==> config.mk <==
export PLATFORM = asap7
export DESIGN_NAME = flit_packet_tx
export DESIGN_NICKNAME = d
export VERILOG_FILES = /design/src/rtl/flit_packet_tx_pkg.sv /design/src/rtl/flit_packet_tx_checksum_calc.sv /design/src/rtl/flit_packet_tx.sv
export SDC_FILE = /design/constraint.sdc
export NUM_CORES = 1
export LEC_CHECK = 0
export BUFFER_PORTS_ARGS = -buffer_cell BUFx2_ASAP7_75t_R
export CELL_PAD_IN_SITES_DETAIL_PLACEMENT = 1
export CELL_PAD_IN_SITES_GLOBAL_PLACEMENT = 1
export CORE_MARGIN = 1
export CORE_UTILIZATION = 50
export CORNER = WC
export DETAILED_ROUTE_END_ITERATION = 8
export PLACE_DENSITY = 0.88
export SYNTH_ARGS = -nofsm -noshare
export SYNTH_HDL_FRONTEND = slang
export SYNTH_SLANG_ARGS = --single-unit
==> constraint.sdc <==
# times in ps, capacitances in fF
create_clock -name clk -period 1586 [get_ports clk]
set_input_delay 158.6 -clock clk [delete_from_list [all_inputs] [get_ports clk]]
set_output_delay 158.6 -clock clk [all_outputs]
set_load 3 [all_outputs]
==> src/rtl/flit_packet_tx_pkg.sv <==
// Shared types for the NoC flit protocol: the flit layout, status codes,
// the transmit FSM encoding and the checksum helper.
//
// Flit layout (128 bits, MSB first):
//   [127:125] version   [124] is_ack   [123:122] flittype   [121:120] rsvd
//   [119:112] src_id    [111:104] dst_id
//   [103:96]  packet_id [95:88] flit_num          (together: flit_id)
//   [87:16]   payload (head_t for HEAD, 72-bit data word for BODY/TAIL)
//   [15:0]    checksum = XOR of the seven 16-bit slices of [127:16]
package flit_packet_tx_pkg;

    localparam int FLIT_W            = 128;
    localparam int PAYLOAD_W         = 72;
    localparam int CHECKSUM_W        = 16;
    localparam int NUM_ENTRIES       = 8;
    localparam int MAX_PAYLOAD_FLITS = NUM_ENTRIES - 1;
    localparam int CHECKSUM_SLICES   = (FLIT_W - CHECKSUM_W) / CHECKSUM_W;

    typedef logic [7:0]            node_id_t;
    typedef logic [7:0]            packet_id_t;
    typedef logic [CHECKSUM_W-1:0] checksum_t;
    typedef logic [PAYLOAD_W-1:0]  body_t;

    typedef enum logic [1:0] {
        FT_HEAD = 2'd0,
        FT_BODY = 2'd1,
        FT_TAIL = 2'd2,
        FT_ACK  = 2'd3
    } flittype_t;

    typedef enum logic [7:0] {
        H_NORMAL = 8'h00
    } header_type_t;

    typedef enum logic [31:0] {
        NO_ERROR            = 32'h0000_0000,
        TX_NOT_REACHABLE    = 32'h0000_0002,
        GENERAL_FATAL_ERROR = 32'h8000_0000
    } signal_t;

    typedef enum logic [3:0] {
        NORMAL   = 4'd0,
        WAIT_ACK = 4'd1,
        ERROR    = 4'd2
    } noc_state_t;

    typedef enum logic [2:0] {
        TX_IDLE     = 3'd0,
        TX_LOAD     = 3'd1,
        TX_SEND     = 3'd2,
        TX_WAIT_ACK = 3'd3,
        TX_FINISH   = 3'd4
    } tx_fsm_t;

    typedef struct packed {
        logic [2:0] version;
        logic       is_ack;
        flittype_t  flittype;
        logic [1:0] rsvd;
        node_id_t   src_id;
        node_id_t   dst_id;
        packet_id_t packet_id;
        logic [7:0] flit_num;
    } header_t;

    typedef struct packed {
        node_id_t     global_src_id;
        node_id_t     global_dst_id;
        logic [7:0]   length;
        logic [7:0]   vc;
        header_type_t header;
        logic         option_flag;
        logic [30:0]  options;
    } head_t;

    typedef struct packed {
        header_t   hdr;
        body_t     payload;
        checksum_t checksum;
    } flit_t;

    // XOR of every 16-bit slice above the checksum field itself.
    function automatic checksum_t flit_checksum(flit_t f);
        logic [FLIT_W-1:0] bits;
        checksum_t         c;
        bits = f;
        c    = '0;
        for (int s = 0; s < CHECKSUM_SLICES; s++) begin
            c = c ^ bits[CHECKSUM_W*(s+1) +: CHECKSUM_W];
        end
        return c;
    endfunction

endpackage

==> src/rtl/flit_packet_tx_checksum_calc.sv <==
// flit_checksum_calc: combinational checksum of a flit. The checksum field
// of the input is ignored, so the same block generates a checksum for an
// outgoing flit and recomputes one to check against an incoming flit.
//   i_flit     : flit to checksum
//   o_checksum : XOR of the seven 16-bit slices of i_flit[127:16]
module flit_checksum_calc
    import flit_packet_tx_pkg::*;
(
    input  flit_t     i_flit,
    output checksum_t o_checksum
);

    assign o_checksum = flit_checksum(i_flit);

endmodule

==> src/rtl/flit_packet_tx.sv <==
// flit_packet_tx: transmit side of the NoC flit protocol.
// Takes one packet request plus 1..7 payload words, emits HEAD, BODY..., TAIL
// flits with checksums, then waits for the matching ACK. On ACK timeout the
// whole packet is replayed from the internal buffer, up to MAX_RETRY times.
//
// Handshakes (req, data, flit_out): a transfer happens on a rising clk edge
// where valid && ready are both high. A producer holds valid and its payload
// stable until the transfer; ready may change freely.
//
// Ports:
//   clk, rst          : clock, asynchronous active-high reset
//   req_*             : packet request (dst, packet id, length 1..7)
//   data_valid/ready  : payload words, one per handshake
//   data              : 72-bit payload word
//   flit_out_*        : outgoing flit stream
//   ack_valid/ack_flit: incoming ACK candidates, consumed every cycle
//   done              : one-cycle pulse when a packet finishes
//   tx_signal         : sticky status of the last packet
//   state             : NORMAL / WAIT_ACK / ERROR
//   dbg_fsm           : raw FSM state for observation
module flit_packet_tx
    import flit_packet_tx_pkg::*;
#(
    parameter node_id_t   NODE_ID     = 8'h00,
    parameter logic [2:0] VERSION     = 3'd1,
    parameter int         ACK_TIMEOUT = 1024,
    parameter int         MAX_RETRY   = 3
) (
    input  logic         clk,
    input  logic         rst,
    input  logic         req_valid,
    output logic         req_ready,
    input  logic [7:0]   req_dst_id,
    input  logic [7:0]   req_packet_id,
    input  logic [7:0]   req_length,
    input  logic         data_valid,
    output logic         data_ready,
    input  logic [71:0]  data,
    output logic         flit_out_valid,
    input  logic         flit_out_ready,
    output logic [127:0] flit_out,
    input  logic         ack_valid,
    input  logic [127:0] ack_flit,
    output logic         done,
    output logic [31:0]  tx_signal,
    output logic [3:0]   state,
    output logic [2:0]   dbg_fsm
);

    localparam int TIMER_W = (ACK_TIMEOUT < 1) ? 1 : $clog2(ACK_TIMEOUT + 1);
    localparam int RETRY_W = (MAX_RETRY < 1) ? 1 : $clog2(MAX_RETRY + 1);

    tx_fsm_t             r_fsm;
    tx_fsm_t             w_fsm_nxt;
    node_id_t            r_dst;
    packet_id_t          r_pid;
    logic [2:0]          r_len;
    logic [2:0]          r_idx;
    logic [TIMER_W-1:0]  r_timer;
    logic [RETRY_W-1:0]  r_retry;
    signal_t             r_sig;
    body_t               r_buf [MAX_PAYLOAD_FLITS];

    logic      w_req_ready;
    logic      w_data_ready;
    logic      w_flit_valid;
    logic      w_done;
    logic      w_len_ok;
    logic      w_load_last;
    logic      w_send_last;
    logic      w_expire;
    logic      w_retry_done;
    logic      w_ack_match;
    head_t     w_head;
    flit_t     w_flit;
    flit_t     w_ack;
    checksum_t w_flit_cks;
    checksum_t w_ack_cks;

    assign w_len_ok     = (req_length != 8'd0) && (req_length <= 8'(MAX_PAYLOAD_FLITS));
    assign w_load_last  = (r_idx == r_len - 3'd1);
    assign w_send_last  = (r_idx == r_len);
    // Timer reaches zero on this cycle's decrement.
    assign w_expire     = (r_timer <= TIMER_W'(1));
    assign w_retry_done = (r_retry >= RETRY_W'(MAX_RETRY));

    // ------------------------------------------------------------------
    // FSM: state register
    // ------------------------------------------------------------------
    always_ff @(posedge clk or posedge rst) begin
        if (rst) begin
            r_fsm <= TX_IDLE;
        end else begin
            r_fsm <= w_fsm_nxt;
        end
    end

    // ------------------------------------------------------------------
    // FSM: next state and control outputs
    // ------------------------------------------------------------------
    always_comb begin
        w_fsm_nxt    = r_fsm;
        w_req_ready  = 1'b0;
        w_data_ready = 1'b0;
        w_flit_valid = 1'b0;
        w_done       = 1'b0;
        case (r_fsm)
            TX_IDLE: begin
                w_req_ready = 1'b1;
                if (req_valid) begin
                    w_fsm_nxt = w_len_ok ? TX_LOAD : TX_FINISH;
                end
            end
            TX_LOAD: begin
                w_data_ready = 1'b1;
                if (data_valid && w_load_last) begin
                    w_fsm_nxt = TX_SEND;
                end
            end
            TX_SEND: begin
                w_flit_valid = 1'b1;
                if (flit_out_ready && w_send_last) begin
                    w_fsm_nxt = TX_WAIT_ACK;
                end
            end
            TX_WAIT_ACK: begin
                // A matching ACK beats a simultaneous timeout.
                if (w_ack_match) begin
                    w_fsm_nxt = TX_FINISH;
                end else if (w_expire) begin
                    w_fsm_nxt = w_retry_done ? TX_FINISH : TX_SEND;
                end
            end
            TX_FINISH: begin
                w_done    = 1'b1;
                w_fsm_nxt = TX_IDLE;
            end
            default: begin
                w_fsm_nxt = TX_IDLE;
            end
        endcase
    end

    // ------------------------------------------------------------------
    // Packet context, flit index, ACK timer, retry count, status
    // ------------------------------------------------------------------
    always_ff @(posedge clk or posedge rst) begin
        if (rst) begin
            r_dst   <= '0;
            r_pid   <= '0;
            r_len   <= '0;
            r_idx   <= '0;
            r_timer <= '0;
            r_retry <= '0;
            r_sig   <= NO_ERROR;
        end else begin
            case (r_fsm)
                TX_IDLE: begin
                    if (req_valid) begin
                        r_dst   <= req_dst_id;
                        r_pid   <= req_packet_id;
                        r_len   <= req_length[2:0];
                        r_idx   <= '0;
                        r_retry <= '0;
                        r_sig   <= w_len_ok ? NO_ERROR : GENERAL_FATAL_ERROR;
                    end
                end
                TX_LOAD: begin
                    if (data_valid) begin
                        r_idx <= w_load_last ? 3'd0 : r_idx + 3'd1;
                    end
                end
                TX_SEND: begin
                    if (flit_out_ready) begin
                        if (w_send_last) begin
                            r_idx   <= '0;
                            r_timer <= TIMER_W'(ACK_TIMEOUT);
                        end else begin
                            r_idx <= r_idx + 3'd1;
                        end
                    end
                end
                TX_WAIT_ACK: begin
                    r_timer <= r_timer - TIMER_W'(1);
                    if (w_ack_match) begin
                        r_sig <= NO_ERROR;
                    end else if (w_expire) begin
                        if (w_retry_done) begin
                            r_sig <= TX_NOT_REACHABLE;
                        end else begin
                            r_retry <= r_retry + RETRY_W'(1);
                            r_idx   <= '0;
                        end
                    end
                end
                default: begin
                end
            endcase
        end
    end

    // Payload buffer: contents are meaningless after reset, so no reset.
    always_ff @(posedge clk) begin
        if (r_fsm == TX_LOAD && data_valid) begin
            r_buf[r_idx] <= data;
        end
    end

    // ------------------------------------------------------------------
    // Outgoing flit assembly (checksum field left zero, filled below)
    // ------------------------------------------------------------------
    always_comb begin
        w_head               = '0;
        w_head.global_src_id = NODE_ID;
        w_head.global_dst_id = r_dst;
        w_head.length        = {5'd0, r_len};
        w_head.vc            = 8'd0;
        w_head.header        = H_NORMAL;
        w_head.option_flag   = 1'b0;
        w_head.options       = '0;

        w_flit               = '0;
        w_flit.hdr.version   = VERSION;
        w_flit.hdr.is_ack    = 1'b0;
        w_flit.hdr.src_id    = NODE_ID;
        w_flit.hdr.dst_id    = r_dst;
        w_flit.hdr.packet_id = r_pid;
        w_flit.hdr.flit_num  = {5'd0, r_idx};
        if (r_idx == 3'd0) begin
            w_flit.hdr.flittype = FT_HEAD;
            w_flit.payload      = w_head;
        end else begin
            w_flit.hdr.flittype = w_send_last ? FT_TAIL : FT_BODY;
            w_flit.payload      = r_buf[r_idx - 3'd1];
        end
    end

    flit_checksum_calc u_tx_cks (
        .i_flit     (w_flit),
        .o_checksum (w_flit_cks)
    );

    // ------------------------------------------------------------------
    // ACK matching
    // ------------------------------------------------------------------
    assign w_ack = ack_flit;

    flit_checksum_calc u_ack_cks (
        .i_flit     (w_ack),
        .o_checksum (w_ack_cks)
    );

    assign w_ack_match = (r_fsm == TX_WAIT_ACK) && ack_valid &&
                         w_ack.hdr.is_ack &&
                         (w_ack.hdr.dst_id == NODE_ID) &&
                         (w_ack.hdr.src_id == r_dst) &&
                         (w_ack.hdr.packet_id == r_pid) &&
                         (w_ack_cks == w_ack.checksum);

    // ------------------------------------------------------------------
    // Outputs
    // ------------------------------------------------------------------
    // req_ready is forced low while rst is held, even though IDLE is entered.
    assign req_ready      = w_req_ready && !rst;
    assign data_ready     = w_data_ready;
    assign flit_out_valid = w_flit_valid;
    assign flit_out       = w_flit_valid ? {w_flit[FLIT_W-1:CHECKSUM_W], w_flit_cks}
                                         : '0;
    assign done           = w_done;
    assign tx_signal      = r_sig;
    assign dbg_fsm        = r_fsm;

    always_comb begin
        state = NORMAL;
        if (r_fsm == TX_WAIT_ACK) begin
            state = WAIT_ACK;
        end else if (r_fsm == TX_FINISH && r_sig != NO_ERROR) begin
            state = ERROR;
        end
    end

endmodule

Word-level counts from Yosys, hierarchy flattened
Memory sizes are Yosys's and may differ from the RTL's.
Cells that the tools add are included.
- bitwise operators: 12
- add/sub/neg operators: 5
- magnitude comparators: 3
- mux-type cells: 43
- equality and inequality tests: 20
- reductions and logical operators: 27
- operator list (cell ; number):
    2-to-1 mux 32 bit ; 5
    XOR 16 bit ; 10
    2-to-1 mux 126 bit ; 1
    2-to-1 mux 72 bit ; 1
    one-hot mux 32 bit (2 select lines) ; 1
    2-to-1 mux 3 bit ; 15
    nonzero test 32 bit ; 1
    one-hot mux 3 bit (4 select lines) ; 2
    2-to-1 mux 11 bit ; 2
    one-hot mux 11 bit (2 select lines) ; 1
    inequality test 2 bit (second input constant) ; 9
    == test 16 bit ; 1
    == test 8 bit ; 2
    2-to-1 mux 2 bit ; 8
    XOR 16 x 11 -> 16 bit ; 1
    XOR 16 x 14 -> 16 bit ; 1
    logical AND 1 bit ; 12
    <= comparator 11 x 1 -> 1 bit (second input constant) ; 1
    subtractor 11 x 1 -> 11 bit (second input constant) ; 1
    <= comparator 8 x 3 -> 1 bit (second input constant) ; 1
    zero test 8 bit ; 1
    AND reduction 4 bit ; 2
    nonzero test 8 bit ; 1
    AND reduction 7 bit ; 1
    18 further kinds ; 29
- memories kept: 1
- memory bits (writable): 504
- logic and storage cells: 119
- output and inout bits: 171
- register bits after elaboration: 70
- input bits: 230
- memories (memory ; depth ; width ; read ports ; clocked after Yosys merged registers in ; wr ports ; line ; RTL):
    r_buf ; 7 ; 72 ; 1 ; 0 ; 1 ; flit_packet_tx.sv:62 ; body_t r_buf [MAX_PAYLOAD_FLITS];

Depth between registers and ports, before layout
Gate-level depths: netlist of run 1.
- word-level depth: 10
- mapped depth: 12
- mapped depth without buffers: 8

Hierarchy
Synthesis of run 1 repeated with hierarchy kept, for this count alone.
- cells, all modules: 3183
- area total of the unflattened synthesis: 416.376 um^2
- modules (own cells, without submodules) (module ; times used ; sequential area each (um^2) ; area an instance (um^2) ; cells an instance):
    flit_packet_tx ; 1 ; 162.130 ; 382.783 ; 2991
    flit_checksum_calc ; 2 ; 0.000 ; 16.796 ; 96

Least setup slack after synthesis of run 1
No wires, ideal clock.
- kind: reg-to-output
- start: register r_idx[0]
- end: output flit_out[6]
- setup slack: 881.8 ps
- path buffers: 1
- data required time: 1427.4 ps
- arrival time: 545.6 ps
- stages on the path, launching flop included: 10
- cell sequence: DFFASRHQNx1 BUFx2 AND2x2 XNOR2x2 OR3x1 OA211x2 OR3x1 XOR2x2 XNOR2x1 AND2x2
- cells in the longest elaborated chain, start to end: 10
- elaborated cells between the ends (all ways): 11
- those cells by class: 1 x add/sub; 2 x mux; 6 x bitwise; 1 x reduce/logical; 1 x memory
- RTL lines (item ; line ; RTL):
    start, declared ; flit_packet_tx.sv:58 ; logic [2:0] r_idx;
    start signal, assigned ; flit_packet_tx.sv:170 ; r_idx <= w_load_last ? 3'd0 : r_idx + 3'd1;
    start signal, assigned ; flit_packet_tx.sv:179 ; r_idx <= r_idx + 3'd1;
    subtractor 3 x 1 -> 3 bit ; flit_packet_tx.sv:234 ; w_flit.payload = r_buf[r_idx - 3'd1];
    memory read (7 x 72 bit) ; n/a ;
    2-to-1 mux 72 bit * ; flit_packet_tx.sv:229 ; if (r_idx == 3'd0) begin
    XOR 16 bit (3 in series) ; flit_packet_tx_pkg.sv:89 ; c = c ^ bits[CHECKSUM_W*(s+1) +: CHECKSUM_W];
    XOR 16 x 11 -> 16 bit * ; flit_packet_tx_pkg.sv:89 ;
    XOR 16 bit * ; flit_packet_tx_pkg.sv:89 ;
    XOR 16 x 14 -> 16 bit * ; flit_packet_tx_pkg.sv:89 ;
    2-to-1 mux 126 bit * ; flit_packet_tx.sv:267 ; assign flit_out = w_flit_valid ? {w_flit[FLIT_W-1:CHECKSUM_W], w_flit_cks}
    end, declared ; flit_packet_tx.sv:41 ; output logic [127:0] flit_out,
Every way passes the cells marked *; elsewhere a longest branch is shown, timed or not.

Worst setup path after layout of run 1
- start: register r_idx[1]
- end: output flit_out[2]
The elaborated chain is that of the path after synthesis.

==> metrics.cfg, run 1 <==
[worst_setup_path]
worst_setup_path_start_kind=flip-flop
cp-end-kind=output port
worstSetupPathType=flip-flop to output port
cp_slowest_stage_delay_ps=148
crit_chain=BUFx5 > BUFx6f > BUFx3 > NAND2x1 > OA211x2 > OA31x2 > OAI21x1 > XOR2x2 > XNOR2x2 > XNOR2x2 > AND2x2 > BUFx2
reg2reg_depth=8
crit_start=r_idx[1]
arrival_ps=1104
cp_slowest_cell=BUFx3
crit_fanout=80
cpMostUsedCell=XNOR2x2
cp.required_ps=1427
r2r_start=dbg_fsm[0]

[cts]
clkSinkCount=544
tritoncts=done
post-cts-setup-buffer-count=0
clock_path_buffers=3
cts_made_buffers=30
cts_resized=0
root_buffer=BUFx8
clock_latency_ps=153
clk_pin_slew_worst_paths_ps=26
htreeDepth=1
ctsHoldBuffers=0

[cells_and_area]
final_area_um2=448
drive_above_1_share=0.336
fillers=5689
nNetsFinal=3670
antenna_cells_inserted=0
area_delta_synth_final_pct=7.40
layout_commonest_cell=AO21x1
final_cell_mix=AO21x1 (605), DFFHQNx1 (504), NOR2x1 (424)

[detailed_routing]
dr.pass1.iters=6
post_drt_via_cell_ratio=8.13
vias=30300
wirelength_mm=11.7
wl_m2_mm=4.32
routedWlPerCell_um=3.13
drtIter0Drc=703
wl_m4_mm=1.43
drc_errors=0
antenna_left=0
wl_m3_mm=5.62

[sta]
hold_ws_ps=27.3
finalWorstSetupSlack_ps=324
worstMarginPinSlew_ps=319
timing.fmax_mhz=792
period_share=0.796
skew_ps=19.1
tns_ps=0
maxSlewHeadroom=0.00264
drv_slew=0
setup_viol=0
hold_violations=0
period_needed_ps=1262
rsz0062_at_grt=false

[synth]
synth_ff_type=DFFHQNx1
synth_comb_area_leader=compound AO/OA/AOI/OAI gates
syn_inst=3232
ys_types=47
synth_simple_gate_area_frac=0.205
yosys_warnings=1
synthArstFlopShare=0.0735
synthAdderAreaFrac=0.000314
synth.ff_latch_count=544
synth_xor_xnor_area_share=0.0802
avgSynthCellArea_um2=0.129
yosysSeqAreaShare=0.388
mappedNetlistArea_um2=417
synth-compound-area-share=0.253

[run_status]
outcome=complete, no violations

[floorplan]
die_h_um=30.9
initial_utilization=0.506
die_area_um2=954
rows=106
die_x_um=30.9
io_pins=401
core_um2=825

[placed_design]
dp_hpwl_mm=8.06
pre_cts_ws_ps=496
port_buffers=350
post_dp_cell_area_um2=436
gp_congestion=0.589

[power]
power_leakage_uw=5.37
powerDensity_mw_per_mm2=4320
peakVddDrop_mv=1.72
p_total_uw=1940

[grt]
grt_max_degree=86
grt_overflow=0
grt_pass1_wl_mm=16.7
grt_pass1_vias=27100
grt_usage=0.140

[worst_hold_path]
hold_class=input pin to asynchronous set/reset pin

[run]
max-cap-violations=0

==> logic make-up (layout without fill, tap and decap cells) <==
logic type      Yosys count  count (layout)
flops                   544             544
buf+inv                 466             610
other cells               2              90
fa+ha+maj                 1               1
compound gates         1044            1044
simple gates            968             968
xor+xnor                207             207
==> critical path, delay by kind of cell (launching register included) <==
family	cells	cell delay [ps]
and+or+nand+nor	2	63
AOI/OAI and AO/OA	3	136
xor gates and xnor gates	3	164
buffers and inverters	4	401
DFF	1	119
==> through the flow <==
| stage | instances | util |
|---|---|---|
| detailed placement | 3673 | 0.528 |
| CTS | 3729 | 0.543 |
| finish | 3730 | 0.543 |
| global placement | 3673 | 0.528 |
| global route | 3730 | 0.543 |
| floorplan | 3320 | - |
==> layer usage <==
layer | global-route usage | vias up | part of all wire
M2 | 0.333 | 17000 | 0.37
M6 | 0 | 0 | 0
M4 | 0.0374 | 224 | 0.12
M5 | 0.0252 | 0 | 0.026
M3 | 0.288 | 2049 | 0.48
M7 | 0 | - | 0
M1 | - | 11100 | -
==> report_power, final <==
| part | internal [µW] | leakage, µW | total [µW] | switching [µW] |
|---|---|---|---|---|
| registers | 528 | 1.71 | 620 | 89.8 |
| clock network | 122 | 0.258 | 234 | 111 |
| logic | 563 | 3.40 | 1080 | 517 |
| total | 1210 | 5.37 | 1940 | 718 |
==> sequential cells by signal, indices dropped and copies added (netlist names) <==
signal / flops
tx_signal: 2
r_buf: 504
r_dst: 8
r_pid: 8
r_timer: 11
r_retry: 2
dbg_fsm: 3
r_len: 3
r_idx: 3
==> Yosys cell counts, types with 7 or more instances <==
master,n,share of area
OA22x2,13,0.0045
OA211x2,122,0.034
AO21x1,605,0.13
OAI21x1,40,0.011
AO32x1,10,0.0028
XOR2x2,31,0.012
XNOR2x2,158,0.061
OAI22x1,7,0.0024
AND4x1,8,0.0020
AND2x2,155,0.032
NAND2x1,180,0.038
DFFASRHQNx1,40,0.036
AND3x1,101,0.021
AO22x1,8,0.0025
OA21x2,168,0.041
XNOR2x1,18,0.0075
NOR2x1,424,0.089
INVx1,158,0.017
AOI21x1,22,0.0061
OR5x1,7,0.0020
BUFx3,69,0.014
AO222x2,10,0.0042
OR3x1,46,0.0096
DFFHQNx1,504,0.35
AOI211x1,10,0.0042
BUFx2,233,0.041
OA222x2,10,0.0042
OR4x1,13,0.0032
OR2x2,27,0.0057
==> final cells by class <==
class                   count  area [µm²]  area share
tie cells                  90        3.94     0.00878
multi-input cells        2220         225       0.501
clock inverters             6       0.510     0.00114
clock buffers              50        11.9      0.0265
flip-flops and latches    544         162       0.362
well taps                 266        7.76      0.0173
repair buffers            392        30.0      0.0670
inverters                 162        7.33      0.0164
==> path summary, 6_finish.rpt <==
check / to / slack [ps]
max: flit_out[2] / 324
min: tx_signal[1] / 27
max reg2reg: r_buf[1][7] / 571
min reg2reg: r_buf[2][40] / 80
max in group asynchronous: r_pid[2] / 1390
min in group clk: r_pid[0] / 40
No activity file was read; power rests on OpenSTA's default activity.
==> run 2: changes to the inputs <==
Settings changed: CORE_UTILIZATION 50 to 42, PLACE_DENSITY 0.88 to 0.79.
Clock period 1586 ps to 1098 ps, I/O delays scaled along.
==> run 2 against run 1 <==
  * Cell count grew 2.1%
  * Global-route usage decreased by 1.7 points
  * Register-to-register slack got worse by 330 ps
  * Largest cell class unchanged
  * Highest routed layer is now M6
==> metrics.cfg, run 2 (synthesis results as in run 1) <==
[worst_setup_path]
cp-end-kind=output port
worstSetupPathType=flip-flop to output port
r2r_start=r_idx[2]
crit_fanout=62  ; -23%
r2r_end=r_buf[4][23]
reg2reg_depth=7  ; -1
cp.required_ps=988  ; -439 ps
cp_slowest_stage_delay_ps=173  ; +25 ps
cp_slowest_cell=DFFASRHQNx1
cpMostUsedCell=XNOR2x2
crit_chain=INVx8 > BUFx5 > OA211x2 > OR3x1 > OA21x2 > XNOR2x2 > XNOR2x2 > XNOR2x2 > AND2x2 > BUFx2
arrival_ps=961  ; -142 ps
r2r_setup_slack_ps=239  ; -332 ps
worst_setup_path_start_kind=flip-flop

[detailed_routing]
post_drt_via_cell_ratio=7.99  ; -1.8%
wirelength_mm=12.0  ; +3.1%
dr.pass1.iters=6  ; unchanged
routedWlPerCell_um=3.16  ; +0.94%
topRoutingLayerUsed=M6
wl_m2_mm=4.63  ; +7.1%
wl_m3_mm=5.62  ; unchanged
wl_m4_mm=1.48  ; +3.1%
antenna_left=0  ; unchanged
drc_errors=0  ; unchanged
vias=30400  ; +0.32%
drtIter0Drc=650  ; -7.5%

[cells_and_area]
largest_reg_flops=504  ; unchanged
multi_input_area_um2=225  ; unchanged
largestRegisters=r_buf x504, r_timer x11
layout_commonest_cell=AO21x1
drive_above_1_share=0.346  ; +0.0104
antenna_cells_inserted=0  ; unchanged
area_delta_synth_final_pct=8.62
fin_cells=3810  ; +2.1%
seqCellArea_um2=162  ; unchanged
nNetsFinal=3726  ; +1.5%
fillers=6353  ; +12%
final_cell_mix=AO21x1 (605), DFFHQNx1 (504), NOR2x1 (424)
regMostFlops=r_buf

[sta]
skew_ps=17.4  ; -1.70 ps
finalWorstSetupSlack_ps=26.9  ; -297 ps
worstMarginPinSlew_ps=274  ; -44.9 ps
timing.fmax_mhz=934
drv_slew=0  ; unchanged
period_needed_ps=1071
period_share=0.976
tns_ps=0  ; unchanged
setup_viol=0  ; unchanged
maxSlewHeadroom=0.143  ; +0.140
rsz0062_at_grt=false
hold_ws_ps=4.55  ; -22.8 ps
hold_violations=0  ; unchanged

[worst_hold_path]
whs_endpoint=r_buf[3][49]
hold_depth=2
hp-start=data[49]
hold_class=input pin to flip-flop

[placed_design]
pre_cts_ws_ps=180  ; -316 ps
dp_hpwl_mm=8.35  ; +3.6%
place_inst=3712  ; +1.1%
gp_congestion=0.587  ; -0.24%
port_buffers=350  ; unchanged

[power]
power_frac_seq=0.319  ; about the same
sw_frac_of_total=0.375  ; +0.00441
pwr-share-clk=0.120  ; about the same
powerDensity_mw_per_mm2=6180  ; +43%
comb_power_share=0.562  ; +0.003
power_leakage_uw=5.41  ; +0.92%
netSwitchingPower_uw=1050  ; +46%
p_total_uw=2800  ; +45%
peakVddDrop_mv=3.64  ; +110%
intPower_uw=1750  ; +44%

[grt]
grt_usage=0.124  ; -0.0169
grt_pass1_vias=27000  ; -0.22%
grt_max_degree=85  ; -1.2%
grt_pass1_wl_mm=17.1  ; +2.1%
grt_overflow=0  ; unchanged

[run_status]
outcome=complete, no violations

[floorplan]
die_h_um=33.5  ; +8.5%
die_x_um=33.5  ; +8.5%
io_pins=401  ; unchanged
initial_utilization=0.423  ; -0.0825
core_um2=986  ; +19%
die_area_mm2=0.00112  ; +18%
rows=116  ; +9.4%

[cts]
clock_path_buffers=3  ; unchanged
htreeDepth=1  ; unchanged
clkSinkCount=544  ; unchanged
cts_made_buffers=31  ; +3.3%
tritoncts=done
clk_pin_slew_worst_paths_ps=29  ; +3 ps
clock_latency_ps=151  ; about the same
root_buffer=BUFx8

[run]
max-cap-violations=0  ; unchanged

run 2: power by group through the flow:
stage | registers, µW | logic [µW] | clock network [µW]
after floorplan | 885 | 1270 | 0
after global placement | 907 | 1560 | 0
after detailed placement | 909 | 1570 | 0
after CTS | 893 | 1580 | 337
after global routing | 902 | 1640 | 350
final | 893 | 1570 | 335
run 2: metrics by stage:
step,cell area [µm²],util
final,453,0.460
after CTS,453,0.459
after global placement,438,0.444
after global routing,453,0.460
after detailed placement,438,0.444
after floorplan,421,-
run 2: worst max-delay path by stage:
stage / cells after the start / from / to
4_1_cts: 11 / r_idx[1] / flit_out[11]
3_3_place_gp: 11 / r_idx[1] / flit_out[11]
5_1_grt: 11 / r_idx[1] / flit_out[11]
3_5_place_dp: 11 / r_idx[1] / flit_out[11]
2_1_floorplan: 9 / r_idx[0] / flit_out[6]
6_report: 10 / r_idx[1] / flit_out[0]
run 2: cell type report:
cell class / instances / area share
Inverter: 162 / 0.0162
Tie cell: 90 / 0.00868
Clock inverter: 15 / 0.00431
Sequential cell: 544 / 0.358
Timing Repair Buffer: 447 / 0.0750
Clock buffer: 41 / 0.0238
Multi-Input combinational cell: 2220 / 0.496
Tap cell: 291 / 0.0187
run 2: per-layer routing:
metal	vias up	global-route usage
M3	1809	0.247
M4	220	0.0456
M1	11200	-
M6	0	0
M7	-	0
M2	17200	0.289
M5	6	0.0211
run 2: critical path: cells and delay by family (launching register included):
kind / cells / cell delay (ps)
compound gates: 2 / 134
simple gates: 2 / 77
xor+xnor: 3 / 149
buf+inv: 3 / 246
flops: 1 / 173
run 2: timing repair:
item,CTS,global route
endpoints found under the setup margin,0,5
hold buffers,35,7
setup buffers,0,0
resized for setup,0,2
hold endpoints to repair,90,19
==> run 3: changes to the inputs <==
Settings changed: CORE_UTILIZATION 42 to 33, PLACE_DENSITY 0.79 to 0.65.
==> run 3 against run 2 <==
  * Fmax down 0.43%
  * Critical path type unchanged
  * Core utilization fell by 9.9 points
  * Clock skew shrank 5.0 ps
  * First-iteration DRC count shrank 16%
  * Largest power group unchanged
==> metrics.cfg, run 3 (synthesis results as in run 1) <==
[cells_and_area]
largest_reg_flops=504  ; unchanged
final_util=0.361  ; -0.0988
nNetsFinal=3698  ; -0.75%
largestRegisters=r_buf x504, r_timer x11
final_cell_mix=AO21x1 (605), DFFHQNx1 (504), NOR2x1 (424)
drive_above_1_share=0.341  ; -0.00505
fin_cells=3820  ; +0.26%
layout_commonest_cell=AO21x1
area_delta_synth_final_pct=8.70  ; about the same
fillers=7293  ; +15%
antenna_cells_inserted=0  ; unchanged
regMostFlops=r_buf

[floorplan]
core_mm2=0.00126  ; +27%
die_x_um=37.6  ; +12%
die_area_mm2=0.00141  ; +26%
io_pins=401  ; unchanged
initial_utilization=0.332  ; -0.0912
die_h_um=37.6  ; +12%
rows=131  ; +13%

[sta]
rsz0062_at_grt=false
skew_ps=12.3  ; -5.05 ps
period_share=0.980  ; +0.00418
timing.fmax_mhz=930  ; -0.43%
maxSlewHeadroom=0.144  ; +0.00127
setup_viol=0  ; unchanged
drv_slew=0  ; unchanged
hold_violations=0  ; unchanged
tns_ps=0  ; unchanged
period_needed_ps=1076  ; +4.59 ps
worstMarginPinSlew_ps=274  ; -0.407 ps

[detailed_routing]
dr.pass1.iters=5  ; -1
post_drt_via_cell_ratio=7.91  ; -0.98%
wl_m3_mm=5.80  ; +3.2%
antenna_left=0  ; unchanged
routedWlPerCell_um=3.39  ; +7.2%
wirelength_mm=12.9  ; +7.5%
vias=30200  ; -0.72%
wl_m2_mm=5.44  ; +18%
wl_m4_mm=1.36  ; -7.8%
drc_errors=0  ; unchanged
drtIter0Drc=546  ; -16%

[placed_design]
gp_congestion=0.591  ; +0.68%
dp_hpwl_mm=9.00  ; +7.8%
port_buffers=350  ; unchanged
place_inst=3759  ; +1.3%

[grt]
grt_pass1_wl_mm=17.9  ; +5.2%
grt_max_degree=84  ; -1.2%
grt_pass1_vias=26400  ; -2.3%
grt_usage=0.106  ; -0.0176
grt_overflow=0  ; unchanged

[power]
peakVddDrop_mv=2.26  ; -38%
powerDensity_mw_per_mm2=6280  ; +1.6%
power_leakage_uw=5.44  ; +0.42%
p_total_uw=2850  ; +1.7%

[cts]
clock_path_buffers=3  ; unchanged
clk_pin_slew_worst_paths_ps=24  ; -4 ps
cts_made_buffers=34  ; +9.7%
clkSinkCount=544  ; unchanged
htreeDepth=2  ; +1
clock_latency_ps=134  ; -18 ps
tritoncts=done
root_buffer=BUFx8

[worst_setup_path]
cp-end-kind=output port
cp_slowest_stage_delay_ps=144  ; -29 ps
cp.required_ps=988  ; about the same
cp_slowest_cell=DFFASRHQNx1
worstSetupPathType=flip-flop to output port
crit_chain=BUFx6f > BUFx4 > NAND2x1 > OA211x2 > OR3x1 > OA211x2 > XOR2x2 > XNOR2x2 > XNOR2x2 > AND2x2 > BUFx2
arrival_ps=966  ; +5 ps
worst_setup_path_start_kind=flip-flop
r2r_setup_slack_ps=273  ; +34 ps
crit_fanout=66  ; +6.5%

[run_status]
outcome=complete, no violations

[run]
max-cap-violations=0  ; unchanged

[worst_hold_path]
hold_class=input pin to asynchronous set/reset pin

-- run 3: what timing repair did --
| action | in CTS | in global routing |
|---|---|---|
| endpoints found under the hold margin | 0 | 1 |
| setup buffers | 0 | 0 |
| setup endpoints to repair | 0 | 2 |
| hold buffers | 0 | 1 |
| resized for setup | 0 | 3 |
-- run 3: per-layer routing --
layer	track usage	share of wire
M7	0	0
M6	0	0.00093
M5	0.0187	0.025
M4	0.0374	0.11
M3	0.204	0.45
M2	0.257	0.42
-- run 3: worst max-delay path, delay by kind of cell, from the launching register on --
kind / cells / cell delay (ps)
buf+inv: 3 / 260
xor+xnor: 3 / 150
flops: 1 / 144
compound gates: 2 / 116
simple gates: 3 / 101
-- run 3: report_power, final --
part           internal [µW]  total [µW]  leakage, µW  switching, µW
combinational            817        1590         3.43            765
sequential               764         895         1.71            130
clock                    201         371        0.297            169
total                   1780        2850         5.44           1060
-- run 3: through the flow --
step	setup WS (ps)	hold slack [ps]	instance area [µm²]
global placement	194	76.3	440
finish	22.3	8.23	454
floorplan	443	74.2	421
detailed placement	188	78.5	440
global route	2.46	0.372	454
CTS	41.2	2.33	454
-- run 3: final timing paths --
| path | from | endpoint | cells past startpoint |
|---|---|---|---|
| max reg2reg | r_idx[0] | r_buf[6][41] | 7 |
| max | r_idx[1] | flit_out[14] | 11 |
| min | rst | r_retry[1] | 2 |
| max in group asynchronous | rst | r_pid[2] | 3 |
| min reg2reg | r_buf[2][40] | r_buf[2][40] | 1 |
| min in group clk | req_packet_id[1] | r_pid[1] | 2 |
-- run 3: layout make-up --
| class | count | area, µm² | area share |
|---|---|---|---|
| Inverter | 162 | 7.33 | 0.0162 |
| Clock buffer | 52 | 13.3 | 0.0294 |
| Sequential cell | 544 | 162 | 0.357 |
| Timing Repair Buffer | 416 | 31.9 | 0.0704 |
| Tap cell | 328 | 9.56 | 0.0211 |
| Clock inverter | 8 | 0.758 | 0.00167 |
| Multi-Input combinational cell | 2220 | 225 | 0.495 |
| Tie cell | 90 | 3.94 | 0.00868 |
